$ cat src/rtl/pipe_skid_stage.sv
// Two-entry ready/valid skid stage between CPU pipeline stages.
// in_ready is decoded from registered state only, so out_ready never reaches it combinationally.
module pipe_skid_stage #(
  parameter int                 DATA_W    = 64,
  parameter logic [DATA_W-1:0]  FLUSH_VAL = '0,
  parameter int                 CNT_W     = 16
) (
  input  logic              clock,
  input  logic              reset,
  input  logic              in_valid,
  output logic              in_ready,
  input  logic [DATA_W-1:0] in_data,
  input  logic              flush,
  output logic              out_valid,
  input  logic              out_ready,
  output logic [DATA_W-1:0] out_data,
  output logic [1:0]        occupancy,
  output logic [CNT_W-1:0]  stall_cycles,
  output logic [CNT_W-1:0]  flush_drops
);

  // state    | meaning
  // ST_EMPTY | nothing held, out_valid low
  // ST_ONE   | main register holds the oldest payload
  // ST_FULL  | main holds oldest, skid holds the next one; upstream stalled
  localparam logic [1:0] ST_EMPTY = 2'd0;
  localparam logic [1:0] ST_ONE   = 2'd1;
  localparam logic [1:0] ST_FULL  = 2'd2;

  logic [1:0]        state, state_d;
  logic [DATA_W-1:0] main_q, main_d;
  logic [DATA_W-1:0] skid_q, skid_d;
  logic              accept, pop;
  logic              stall_inc, drop_inc;

  assign out_valid = (state != ST_EMPTY);
  assign in_ready  = (state != ST_FULL);
  assign out_data  = main_q;
  assign occupancy = state;

  assign accept = in_valid & in_ready;
  assign pop    = out_valid & out_ready;

  always_comb begin
    state_d = state;
    main_d  = main_q;
    skid_d  = skid_q;
    if (flush) begin
      state_d = ST_EMPTY;
      main_d  = FLUSH_VAL;
      skid_d  = FLUSH_VAL;
    end else begin
      case (state)
        ST_EMPTY: begin
          if (accept) begin
            state_d = ST_ONE;
            main_d  = in_data;
          end
        end
        ST_ONE: begin
          if (accept && pop) begin
            main_d = in_data;
          end else if (accept) begin
            state_d = ST_FULL;
            skid_d  = in_data;
          end else if (pop) begin
            state_d = ST_EMPTY;
          end
        end
        ST_FULL: begin
          if (pop) begin
            state_d = ST_ONE;
            main_d  = skid_q;
          end
        end
        default: state_d = ST_EMPTY;
      endcase
    end
  end

  // A flush drops something unless the only held payload leaves by pop this cycle.
  assign stall_inc = out_valid & ~out_ready;
  assign drop_inc  = flush & (accept | (state == ST_FULL) | ((state == ST_ONE) & ~pop));

  always_ff @(posedge clock) begin
    if (reset) begin
      state        <= ST_EMPTY;
      main_q       <= FLUSH_VAL;
      skid_q       <= FLUSH_VAL;
      stall_cycles <= '0;
      flush_drops  <= '0;
    end else begin
      state  <= state_d;
      main_q <= main_d;
      skid_q <= skid_d;
      if (stall_inc && (stall_cycles != '1))
        stall_cycles <= stall_cycles + CNT_W'(1);
      if (drop_inc && (flush_drops != '1))
        flush_drops <= flush_drops + CNT_W'(1);
    end
  end

endmodule

$ cat config.mk
export PLATFORM = asap7
export DESIGN_NAME = pipe_skid_stage
export DESIGN_NICKNAME = d
export VERILOG_FILES = /design/src/rtl/pipe_skid_stage.sv
export SDC_FILE = /design/constraint.sdc
export NUM_CORES = 1
export LEC_CHECK = 0
export ABC_AREA = 0
export BUFFER_PORTS_ARGS = -buffer_cell BUFx2_ASAP7_75t_R
export CAP_MARGIN = 20
export CORE_MARGIN = 1
export CORE_UTILIZATION = 60
export CORNER = BC
export DETAILED_ROUTE_END_ITERATION = 8
export MAX_ROUTING_LAYER = M5
export PLACE_DENSITY = 0.87
export SYNTH_ARGS = -nofsm -noshare
export SYNTH_HDL_FRONTEND = slang
export SYNTH_SLANG_ARGS = --single-unit
$ cat constraint.sdc
# times in ps, capacitances in fF
create_clock -name clock -period 630 [get_ports clock]
set_input_delay 31.5 -clock clock [delete_from_list [all_inputs] [get_ports clock]]
set_output_delay 31.5 -clock clock [all_outputs]
set_load 1 [all_outputs]
; ---- Yosys cells after proc, flatten, opt, wreduce, memory -nomap -nowiden
; Index checks and enable logic that the tools add are counted.
[totals]
ramBits = 0
inputBits = 69
latch_bits = 0
ff_bits = 162
wordCells = 47
out_inout_bits = 100
mem_count = 0
romBits = 0
[classes]
reduce_logical = 10
mux = 10
addsub = 2
n_bitwise = 10
n_lt_le_gt_ge = 0
n_mul = 0
n_div = 0
n_eq_ne = 10
n_shift = 0
[op_table]
columns = op, n
row1 = 2-to-1 mux 64 bit, 3
row2 = one-hot mux 64 bit (3 select lines), 1
row3 = adder 16 x 1 -> 16 bit (second input constant), 2
row4 = != test 16 bit (second input constant), 2
row5 = 2-to-1 mux 2 bit, 5
row6 = != test 2 bit (second input constant), 5
row7 = AND reduction 4 bit, 2
row8 = one-hot mux 2 bit (3 select lines), 1
row9 = AND 1 bit, 5
row10 = logical AND 1 bit, 3
row11 = != test 3 bit (second input constant), 1
row12 = NOT 1 bit, 3
row13 = AND reduction 3 bit, 1
row14 = nonzero test 3 bit, 1
row15 = equality test 2 x 1 -> 1 bit (second input constant), 1
row16 = equality test 2 bit (second input constant), 1
row17 = logical NOT 2 bit, 1
row18 = bitwise OR 1 bit, 2
row19 = nonzero test 2 bit, 1
row20 = OR reduction 2 bit, 1

; ---- Depth between registers and ports, before layout
; Gate-level depths: netlist of the first run.
[logic_depth]
depth_word = 7
mapped_depth = 8
ltp_nobuf = 5

; ---- Least setup slack after synthesis of the first run
; OpenSTA, ideal clock, no wires.
[synth_timing]
path_type = reg-to-reg
start = register flush_drops[0]
end = register flush_drops[0]
period_less_slack_ps = 206.1
t_arrival_ps = 191.2
setup_ps = 14.9
path_stages_with_launch = 7
slack_ps = 423.9
n_path_buf = 1
path_cell_list = DFFHQNx1 > OR4x1 > BUFx6f > NOR2x2 > AOI221x1 > XNOR2x2 > AND2x4
[synth_between]
elab_chain_len = 2
word_cells_on_any_way = 3
cone_classes = add/sub: 1 / eq/ne: 1 / reduce/logical: 1
[synth_lines]
columns = element, line_no
row1 = start: declaration, 19  ; output logic [CNT_W-1:0] flush_drops
row2 = start signal: assignment, 99  ; flush_drops <= flush_drops + CNT_W'(1);
row3 = branches (longest 2 deep; another with adder 16 x 1 -> 16 bit), n/a
; Parallel ways; which one is timed is not known.
; A chain may end at the register's enable or synchronous reset.

; ---- Final worst setup path of the first run
[layout_timing]
start = register state[0] (netlist: occupancy[0])
end = register skid_q[8]
[layout_between]
elab_chain_len = 5
word_cells_on_any_way = 8
cone_classes = eq/ne: 2 / bitwise: 3 / reduce/logical: 3
[layout_lines]
columns = element, line_no
row1 = start: declaration, 30  ; logic [1:0] state, state_d;
row2 = start signal: assignment, 93  ; state <= state_d;
row3 = != test 2 bit or nonzero test 2 bit (tied branches), "37, 36"
row4 = AND 1 bit (on tied branches), "41, 42"
row5 = logical AND 1 bit, 61  ; if (accept && pop) begin
row6 = NOT 1 bit (no line), n/a
row7 = AND reduction 3 bit (no line) (*), n/a
row8 = end signal: assignment, 95  ; skid_q <= skid_d;
row9 = end: declaration, 32  ; logic [DATA_W-1:0] skid_q, skid_d;
; Mark *: on every way between the ends. The rest lies on a longest branch, timed or not.

==> run_results.csv, run 1 <==
group,metric,value,unit
timing,setup_viol,0,
yosys,synth_cells,856,
route,dr.pass1.iters,4,
worst_setup_path,reg2reg_depth,3,
pwr,ir_worst_vdd,2.72,mV
pwr,p_sw_share,22.8,%
die,io_pins,169,
die,fp.coreArea,178,sq um
clock_tree,clk_pin_slew_worst_paths,13,ps
worst_setup_path,startpoint_type,"flip-flop",
clock_tree,insertion_delay,63,ps
die,die_y,15.5,um
clock_tree,cts_buffers,17,
pwr,seq_power_share,45.8,%
pwr,pwr-share-comb,9.8,%
yosys,yosysTopAreaCellShare,43.1,%
yosys,avgSynthCellArea,0.128,sq um
grt,grt_max_degree,130,
route,wl,2.08,mm
hold_path,min_path_type,"primary input to flip-flop",
route,vias,8068,
grt,grt_pass1_vias,7383,
timing,relSlewSlack,-26.1,%
timing,worst_slew_pin_slew,403,ps
die,dieArea,241,sq um
route,drt-wirelength-per-cell,1.78,um
status,failed_checks,"max-slew violations",
route,dr_wl_m3,952,um
timing,max_freq,2810,MHz
place,place_area,120,sq um
grt,overflow,0,
hold_path,hold_start,"in_data[52]",
pwr,internal_power,0.683,mW
worst_setup_path,r2r_start,"occupancy[0]",
place,dp_hpwl,1.32,mm
place,dp_cells,1061,
timing,finalHoldViolations,0,
pwr,power-per-cell-area,6710,nW/um^2
worst_setup_path,crit_required,686,ps
timing,setup_ws,274,ps
pwr,clockPowerShare,44.4,%
route,avgViaCountPerCell,6.90,
flow_run,max_cap_viol_count,0,
cells_and_area,nets,1127,
clock_tree,clockBufferDepth,2,
timing,finalClockSkew,4.63,ps
cells_and_area,drive_gt1_share,47.5,%
cells_and_area,fin_cells,1169,
yosys,synth-seq-cells,162,
yosys,synth_nets,925,
die,die_w,15.5,um
place,pre_cts_slack,329,ps
route,route.detailed.drc,0,
route,ant_nets,0,
yosys,async_flop_share,0,%
yosys,synth.distinct_cells,35,
clock_tree,cts_tree,"done",
status,outcome,"finished with violations",
worst_setup_path,cp_top_family,"simple AND/OR/NAND/NOR gates",
yosys,synth_area_leader_cell,"DFFHQNx1",
hold_path,worstHoldPathCells,3,
grt,track_usage,13.6,%
worst_setup_path,cp_slowest_cell,"OA211x2",
cells_and_area,final.fill_count,845,
timing,post-route-period-util,56.5,%
timing,rsz0062_at_grt,"false",
clock_tree,cts_root_buf,"BUFx4",
cells_and_area,fin_area,132,sq um
worst_setup_path,critPathBufInv,0,
timing,whs,2.82,ps
yosys,ys_seq_area_share,43.1,%
die,initial_utilization,61.6,%
route,wirelength_m2,855,um
worst_setup_path,regToRegSetupSlack,274,ps
worst_setup_path,r2r_end,"skid_q[8]",
route,wl_m4,169,um
clock_tree,htreeDepth,4,
worst_setup_path,worstSetupPathType,"flip-flop to flip-flop",
clock_tree,clock-sinks,162,
yosys,synthTopCellsByCount,"DFFHQNx1 (162), NAND2x1 (135), OA211x2 (129)",
yosys,synthTopCellsByArea,"DFFHQNx1 (43%), OA211x2 (14%), NAND2x1 (11%)",
worst_setup_path,endpoint_kind,"flip-flop",
worst_setup_path,arrival,412,ps
hold_path,hold_end,"skid_q[52]",
worst_setup_path,cp_cell_sequence,"OR2x2 > OR3x4 > OA211x2",
yosys,synth_ff_type,"DFFHQNx1",
grt,grt_pass1_wl,3.39,mm
cells_and_area,syn2layout_area_growth,20.2,%
pwr,netSwitchingPower,0.201,mW
yosys,yosys.cell_count.top_type,"DFFHQNx1",
timing,slew_violations,58,
yosys,synth_warnings,1,
place,numPortBuffers,168,
place,gp_congestion,0.583,
die,num_rows,49,
clock_tree,cts_setup_buffers,0,
worst_setup_path,critPathMaxStageDelay,77,ps
yosys,syn-cell-area,110,sq um
route,drt_iter0_drc,293,
timing,fin_crit,356,ps
pwr,p_leak,85.1,nW
worst_setup_path,cp_max_fo,129,
timing,fin_tns_setup,0,ps
cells_and_area,insertedDiodeCount,0,
## power by group through the flow
| stage | Clock, mW | Combinational [mW] | Sequential [mW] |
|---|---|---|---|
| floorplan | 0 | 0.0544 | 0.416 |
| global placement | 0 | 0.0747 | 0.417 |
| detailed placement | 0 | 0.0751 | 0.417 |
| CTS | 0.396 | 0.0845 | 0.405 |
| global route | 0.408 | 0.0901 | 0.405 |
| finish | 0.393 | 0.0865 | 0.405 |
## how the worst max path moves through the flow
stage	startpoint	end	slack (ps)	depth (start not counted)
final	occupancy[0]	skid_q[8]	274	3
after global routing	occupancy[0]	skid_q[24]	315	4
after CTS	occupancy[1]	in_ready	316	4
after detailed placement	occupancy[1]	out_data[47]	329	6
after global placement	occupancy[1]	out_data[46]	329	6
after floorplan	flush_drops[0]	flush_drops[0]	424	6
## metal layers
metal | GRT usage, % | up-vias | share of wire [%]
M7 | - | - | 0
M3 | 19.0 | 452 | 46
M1 | - | 3262 | -
M2 | 25.5 | 4237 | 41
M5 | 3.93 | 0 | 4.8
M4 | 2.91 | 117 | 8.1
M6 | - | 0 | 0
## area by class of cell
class                   instances  area [sq um]  share of cell area (%)
multi-input cells             522          52.8                    40.1
clock inverters                 7         0.671                   0.509
flip-flops and latches        162          47.2                    35.9
clock buffers                  25          5.16                    3.92
repair buffers                247          18.3                    13.9
inverters                     108          4.75                    3.61
well taps                      98          2.86                    2.17
## cells in the final DEF, fill, tap and decap left out, drive strengths merged, types with 3 or more instances in the layout
cell type | synthesis | routed
AND2 | 13 | 13
AND3 | 17 | 17
AO21 | 19 | 19
AOI21 | 3 | 3
AOI211 | 3 | 3
AOI221 | 3 | 3
BUF | 64 | 272
DFFHQN | 162 | 162
INV | 108 | 115
NAND2 | 135 | 135
NOR2 | 81 | 81
OA21 | 66 | 66
OA211 | 129 | 129
OAI21 | 3 | 3
OR2 | 5 | 5
OR3 | 12 | 12
OR4 | 16 | 16
OR5 | 3 | 3
XNOR2 | 6 | 6
## sequential cells by signal, indices dropped and copies added, names as in the netlist
name and count:
out_data 64, skid_q 64, flush_drops 16, stall_cycles 16, occupancy 2
## worst register-to-register path, stage delays in order (launching register included)
cell,delay [ps]
DFFHQNx1,59
OR2x2,26
OR3x4,71
OA211x2,195
## cell families (layout without fill, tap and decap cells)
logic type,Yosys count,after routing,synth area share (%)
AOI/OAI and AO/OA,230,230,23.7
DFF,162,162,43.1
buffers and inverters,172,387,8.95
and+or+nand+nor,286,286,23.4
xor gates and xnor gates,6,6,0.891
## what timing repair did
action,CTS,global route
resized for setup,0,0
setup endpoints to repair,0,0
hold buffers,67,8
hold endpoints to repair,72,8
## through the flow
step           util (%)  power (mW)
2_1_floorplan         -       0.470
3_3_place_gp       67.5       0.492
3_5_place_dp       67.5       0.492
4_1_cts            73.6       0.886
5_1_grt            74.1       0.903
6_report           74.1       0.884
Power figures use the tool's default switching activity.
==> inputs of run 2 (changes only) <==
- ABC_AREA: 0 -> 1
- CORE_UTILIZATION: 60 -> 51
- PLACE_DENSITY: 0.87 -> 0.78
- clock period: 630 -> 300 ps (I/O delays scaled with it)
==> run 2 against run 1 <==
Effect of this change: the run now ends clean; sequential share of layout area decreased by 5.3 points; combinational power increased to 3.4 times the previous value; clock power increased by 120%; count of clock-buffer cells in the layout decreased by 3; clock skew decreased by 0.20 ps; register-to-register slack got worse by 220 ps; synthesized cell count increased by 9.1%; first-iteration DRC count decreased by 49%; via count increased by 11%; synthesized area increased by 9.5%; die area increased by 25%; global-route usage decreased by 1.1 points; critical path type is now flip-flop to output pin.
==> run_results.csv, run 2 <==
group,metric,value,unit
yosys,syn-cell-area,120,sq um
timing,slew_violations,0,
clock_tree,insertion_delay,63,ps
yosys,ys_seq_area_share,39.3,%
route,ant_nets,0,
place,gp_congestion,0.576,
die,dieArea,301,sq um
die,num_rows,56,
route,drt-wirelength-per-cell,1.65,um
yosys,synth_nets,1003,
worst_setup_path,endpoint_kind,"output pin",
hold_path,hold_start,"in_data[59]",
flow_run,max_cap_viol_count,0,
worst_setup_path,cp_max_fo,38,
worst_setup_path,cp_slowest_cell,"DFFHQNx1",
place,dp_hpwl,1.56,mm
grt,track_usage,12.4,%
pwr,power-per-cell-area,13100,nW/um^2
timing,setup_viol,0,
yosys,yosysTopAreaCellShare,39.3,%
grt,grt_pass1_vias,8751,
worst_setup_path,arrival,245,ps
hold_path,min_path_type,"primary input to flip-flop",
clock_tree,clockBufferDepth,2,
pwr,ir_worst_vdd,4.77,mV
yosys,async_flop_share,0,%
worst_setup_path,regToRegSetupSlack,56,ps
timing,fin_tns_setup,0,ps
worst_setup_path,r2r_end,"out_data[43]",
place,numPortBuffers,168,
clock_tree,clock-sinks,162,
clock_tree,htreeDepth,4,
place,pre_cts_slack,56.9,ps
die,die_y,17.3,um
die,die_w,17.3,um
die,initial_utilization,52.0,%
die,fp.coreArea,231,sq um
clock_tree,clk_pin_slew_worst_paths,14,ps
timing,relSlewSlack,58.1,%
timing,finalClockSkew,4.42,ps
route,route.detailed.drc,0,
worst_setup_path,worstSetupPathType,"flip-flop to output pin",
worst_setup_path,crit_required,285,ps
grt,overflow,0,
cells_and_area,nets,1356,
yosys,yosys.cell_count.top_type,"NAND2x1",
worst_setup_path,r2r_start,"occupancy[0]",
timing,finalHoldViolations,0,
clock_tree,cts_buffers,17,
yosys,synth.distinct_cells,23,
cells_and_area,final_common_cell,"BUFx2",
route,avgViaCountPerCell,6.33,
route,dr_wl_m3,1.17,mm
timing,fin_crit,260,ps
timing,worst_slew_pin_slew,134,ps
yosys,avgSynthCellArea,0.129,sq um
timing,setup_ws,39.5,ps
place,place_area,133,sq um
yosys,synth-seq-cells,162,
worst_setup_path,critPathMaxStageDelay,53,ps
worst_setup_path,reg2reg_depth,8,
die,io_pins,169,
timing,whs,3.27,ps
timing,rsz0062_at_grt,"false",
cells_and_area,insertedDiodeCount,0,
pwr,p_leak,94.3,nW
route,wl_m4,184,um
yosys,synth_cells,934,
clock_tree,cts_root_buf,"BUFx4",
timing,post-route-period-util,86.8,%
yosys,synthTopCellsByCount,"NAND2x1 (182), DFFHQNx1 (162), INVx1 (109)",
yosys,synthTopCellsByArea,"DFFHQNx1 (39%), NAND2x1 (13%), AOI21x1 (9.9%)",
status,outcome,"complete, no violations",
grt,grt_max_degree,69,
grt,grt_pass1_wl,3.87,mm
cells_and_area,fin_area,155,sq um
timing,max_freq,3840,MHz
yosys,synth_area_leader_cell,"DFFHQNx1",
cells_and_area,utilization,67.0,%
hold_path,hold_end,"out_data[59]",
worst_setup_path,cp_cell_sequence,"INVx3 > NOR2x1 > INVx3 > BUFx6f > BUFx2",
route,vias,8932,
route,wl,2.32,mm
hold_path,worstHoldPathCells,6,
yosys,synth_ff_type,"DFFHQNx1",
worst_setup_path,critPathMostFrequentCell,"INVx3",
yosys,synth_warnings,1,
cells_and_area,layout_common_cells,"BUFx2 (371), NAND2x1 (181), DFFHQNx1 (162)",
route,dr.pass1.iters,3,
cells_and_area,syn2layout_area_growth,28.8,%
clock_tree,cts_setup_buffers,0,
route,drt_iter0_drc,148,
worst_setup_path,startpoint_type,"flip-flop",
clock_tree,cts_tree,"done",
cells_and_area,drive_gt1_share,45.5,%
cells_and_area,final.fill_count,1144,
route,wirelength_m2,881,um
-- run 2: changes by cell type in the layout (fill, tap and decap cells not counted), moves of 11 or more --
cell     delta
BUFx2     +127
BUFx6f     +13
AND3x1     -11
OAI21x1    +83
OR4x1      -15
OR3x1      -11
NOR2x1     -24
XOR2x2     +13
OA211x2    -65
NAND2x1    +46
AO21x1     -12
AOI21x1    +99
-- run 2: logic make-up (layout without fill, tap and decap cells) --
| group | after synthesis | count (layout) | synth area share (%) |
|---|---|---|---|
| simple gates | 257 | 257 | 19.5 |
| xor+xnor | 13 | 13 | 1.74 |
| compound gates | 326 | 326 | 30.8 |
| buf+inv | 176 | 541 | 8.72 |
| flops | 162 | 162 | 39.3 |
-- run 2: timing repair --
action	4_1_cts	5_1_grt
endpoints found under the hold margin	148	0
resized for setup	0	0
setup endpoints to repair	0	0
hold buffers	203	0
-- run 2: routing by layer --
| layer | up-vias | part of all wire (%) | GRT usage (%) |
|---|---|---|---|
| M1 | 3741 | - | - |
| M2 | 4660 | 38 | 20.6 |
| M3 | 417 | 50 | 20.1 |
| M4 | 114 | 7.9 | 2.93 |
| M5 | 0 | 3.7 | 2.68 |
| M6 | 0 | 0 | - |
| M7 | - | 0 | - |
-- run 2: layout make-up --
class	instances	area (sq um)	area share (%)
timing repair buffer	397	30.1	19.4
sequential	162	47.2	30.5
clock inverter	9	1.37	0.886
multi-input combinational	596	62.6	40.4
tap	112	3.27	2.11
clock buffer	22	5.15	3.33
inverter	113	5.06	3.27
-- run 2: worst max-delay path by stage --
stage | start | endpoint | slack [ps] | cells past startpoint
2_1_floorplan | flush_drops[0] | flush_drops[8] | 104 | 7
3_3_place_gp | occupancy[1] | out_data[12] | 61 | 7
6_report | occupancy[0] | in_ready | 40 | 5
4_1_cts | occupancy[0] | in_ready | 34 | 5
3_5_place_dp | occupancy[0] | out_data[11] | 57 | 8
5_1_grt | occupancy[0] | in_ready | 26 | 5
-- run 2: critical path, delay by kind of cell (launching register included) --
family,cells,cell delay [ps]
buffers and inverters,4,106
DFF,1,53
and+or+nand+nor,1,16
-- run 2: per-stage QoR --
| step | std cells | total power [mW] |
|---|---|---|
| CTS | 1411 | 2.03 |
| detailed placement | 1177 | 1.14 |
| floorplan | 934 | 1.07 |
| finish | 1411 | 2.02 |
| global placement | 1177 | 1.13 |
| global route | 1411 | 2.07 |
-- run 2: power breakdown --
part	total (mW)	internal, mW	switching [mW]
Clock	0.867	0.516	0.352
Sequential	0.859	0.847	0.0113
Combinational	0.294	0.139	0.154
==> inputs of run 3 (changes only) <==
- ABC_AREA: 1 -> unset
- CORE_ASPECT_RATIO: unset -> 1.1
- PLACE_DENSITY: 0.78 -> 0.79
==> run 3 against run 2 <==
Effect of this change: clock skew down 0.14 ps; critical path depth unchanged; sequential share of layout area rose by 2.2 points; via count is 0.87% lower; combinational power decreased by 30%; utilization increased by 1.6 points; clock power is 3.9% lower.
==> run_results.csv, run 3 (synthesis gave the netlist of run 1 again) <==
group,metric,value,unit
cells_and_area,syn2layout_area_growth,31.7,%
route,wl,2.32,mm
timing,worst_slew_pin_slew,172,ps
route,drt_iter0_drc,285,
worst_setup_path,reg2reg_depth,6,
grt,grt_pass1_vias,8216,
timing,fin_crit,277,ps
timing,finalClockSkew,4.29,ps
timing,rsz0062_at_grt,"false",
clock_tree,cts_buffers,17,
timing,setup_viol,0,
worst_setup_path,r2r_end,"out_data[9]",
clock_tree,clk_pin_slew_worst_paths,13,ps
worst_setup_path,cp_slowest_cell,"DFFHQNx1",
worst_setup_path,arrival,262,ps
worst_setup_path,cp-endpoint,"in_ready",
die,initial_utilization,52.0,%
grt,track_usage,12.9,%
worst_setup_path,worstSetupPathType,"flip-flop to output pin",
worst_setup_path,critPathMaxStageDelay,57,ps
timing,finalHoldViolations,0,
worst_setup_path,startpoint,"occupancy[1]",
grt,overflow,0,
cells_and_area,final_common_cell,"BUFx2",
route,vias,8854,
timing,post-route-period-util,92.4,%
cells_and_area,insertedDiodeCount,0,
die,die_y,17.4,um
cells_and_area,nets,1280,
pwr,p_leak,94.7,nW
worst_setup_path,cp_cell_sequence,"INVx2 > AND2x4 > BUFx3 > INVx1 > BUFx2",
clock_tree,htreeDepth,4,
clock_tree,cts_setup_buffers,0,
place,dp_cells,1089,
clock_tree,cts_root_buf,"BUFx4",
worst_setup_path,endpoint_kind,"output pin",
timing,fin_tns_setup,0,ps
worst_setup_path,cp_top_family,"buffers and inverters",
route,drt-wirelength-per-cell,1.73,um
worst_setup_path,crit_required,285,ps
die,fp.coreArea,211,sq um
cells_and_area,fin_cells,1336,
cells_and_area,layout_common_cells,"BUFx2 (383), DFFHQNx1 (162), NAND2x1 (135)",
clock_tree,cts_tree,"done",
worst_setup_path,critPathBufInv,4,
status,outcome,"complete, no violations",
die,num_rows,56,
route,avgViaCountPerCell,6.63,
die,io_pins,169,
grt,grt_max_degree,80,
timing,max_freq,3610,MHz
route,dr.pass1.iters,4,
place,numPortBuffers,168,
timing,relSlewSlack,46.2,%
route,ant_nets,0,
worst_setup_path,startpoint_type,"flip-flop",
die,die_w,16.0,um
worst_setup_path,cp_max_fo,60,
flow_run,max_cap_viol_count,0,
grt,grt_pass1_wl,3.74,mm
worst_setup_path,regToRegSetupSlack,43,ps
timing,slew_violations,0,
die,dieArea,278,sq um
hold_path,min_path_type,"primary input to flip-flop",
pwr,power-per-cell-area,13100,nW/um^2
route,route.detailed.drc,0,
place,dp_hpwl,1.41,mm
worst_setup_path,worstSetupPathDepth,5,
worst_setup_path,r2r_start,"occupancy[1]",
clock_tree,cts_resized,0,
pwr,ir_worst_vdd,4.71,mV
cells_and_area,drive_gt1_share,54.1,%
clock_tree,insertion_delay,63,ps
place,gp_congestion,0.592,
clock_tree,clockBufferDepth,2,
clock_tree,clock-sinks,162,
-- run 3: worst min path at each step --
| stage | endpoint | slack, ps | cells after the start | startpoint |
|---|---|---|---|---|
| 2_1_floorplan | skid_q[0] | 26 | 1 | in_data[0] |
| 3_3_place_gp | stall_cycles[15] | 38 | 1 | stall_cycles[15] |
| 3_5_place_dp | stall_cycles[15] | 38 | 1 | stall_cycles[15] |
| 4_1_cts | out_data[63] | 0.4 | 4 | in_data[63] |
| 5_1_grt | out_data[34] | 0.08 | 4 | in_data[34] |
| 6_report | out_data[59] | 2 | 4 | in_data[59] |
-- run 3: repair_timing --
item / CTS / global route
endpoints found under the setup margin: 0 / 0
hold buffers: 207 / 8
hold endpoints to repair: 147 / 8
-- run 3: metal layers --
layer,track usage (%),wire (um),share of wire [%]
M5,3.10,88,3.8
M6,-,0,0
M3,19.3,1100,48
M4,3.00,209,9.0
M7,-,0,0
M2,23.2,915,39
-- run 3: cell type report --
type	instances	area [sq um]
clock buffers	21	4.59
well taps	112	3.27
repair buffers	400	29.9
multi-input cells	522	52.8
flip-flops and latches	162	47.2
clock inverters	11	1.85
fillers	952	66.3
inverters	108	4.75
-- run 3: report_power, final --
| group | internal (mW) | leakage (nW) | switching (mW) | total [mW] |
|---|---|---|---|---|
| sequential | 0.835 | 26.6 | 0.0137 | 0.849 |
| combinational | 0.117 | 62.6 | 0.0903 | 0.207 |
| clock | 0.465 | 5.45 | 0.368 | 0.833 |
| total | 1.42 | 94.7 | 0.472 | 1.89 |
-- run 3: stage by stage --
| stage | utilization [%] | worst slack (ps) | total power [mW] | hold WS, ps | area [sq um] |
|---|---|---|---|---|---|
| 2_1_floorplan | - | 93.9 | 0.988 | 26.1 | 110 |
| 3_3_place_gp | 58.0 | 62.9 | 1.03 | 38.0 | 122 |
| 3_5_place_dp | 58.0 | 58.6 | 1.03 | 37.7 | 122 |
| 4_1_cts | 68.3 | 25.4 | 1.89 | 0.356 | 144 |
| 5_1_grt | 68.5 | 9.91 | 1.93 | 0.0753 | 144 |
| 6_report | 68.5 | 22.7 | 1.89 | 2.44 | 144 |
-- run 3: worst reg2reg max path, stage delays in order (launching register included) --
cell and delay (ps):
DFFHQNx1 57, INVx2 18, AND2x4 32, BUFx6f 92
NAND2x1 14, OA211x2 20, OA21x2 15
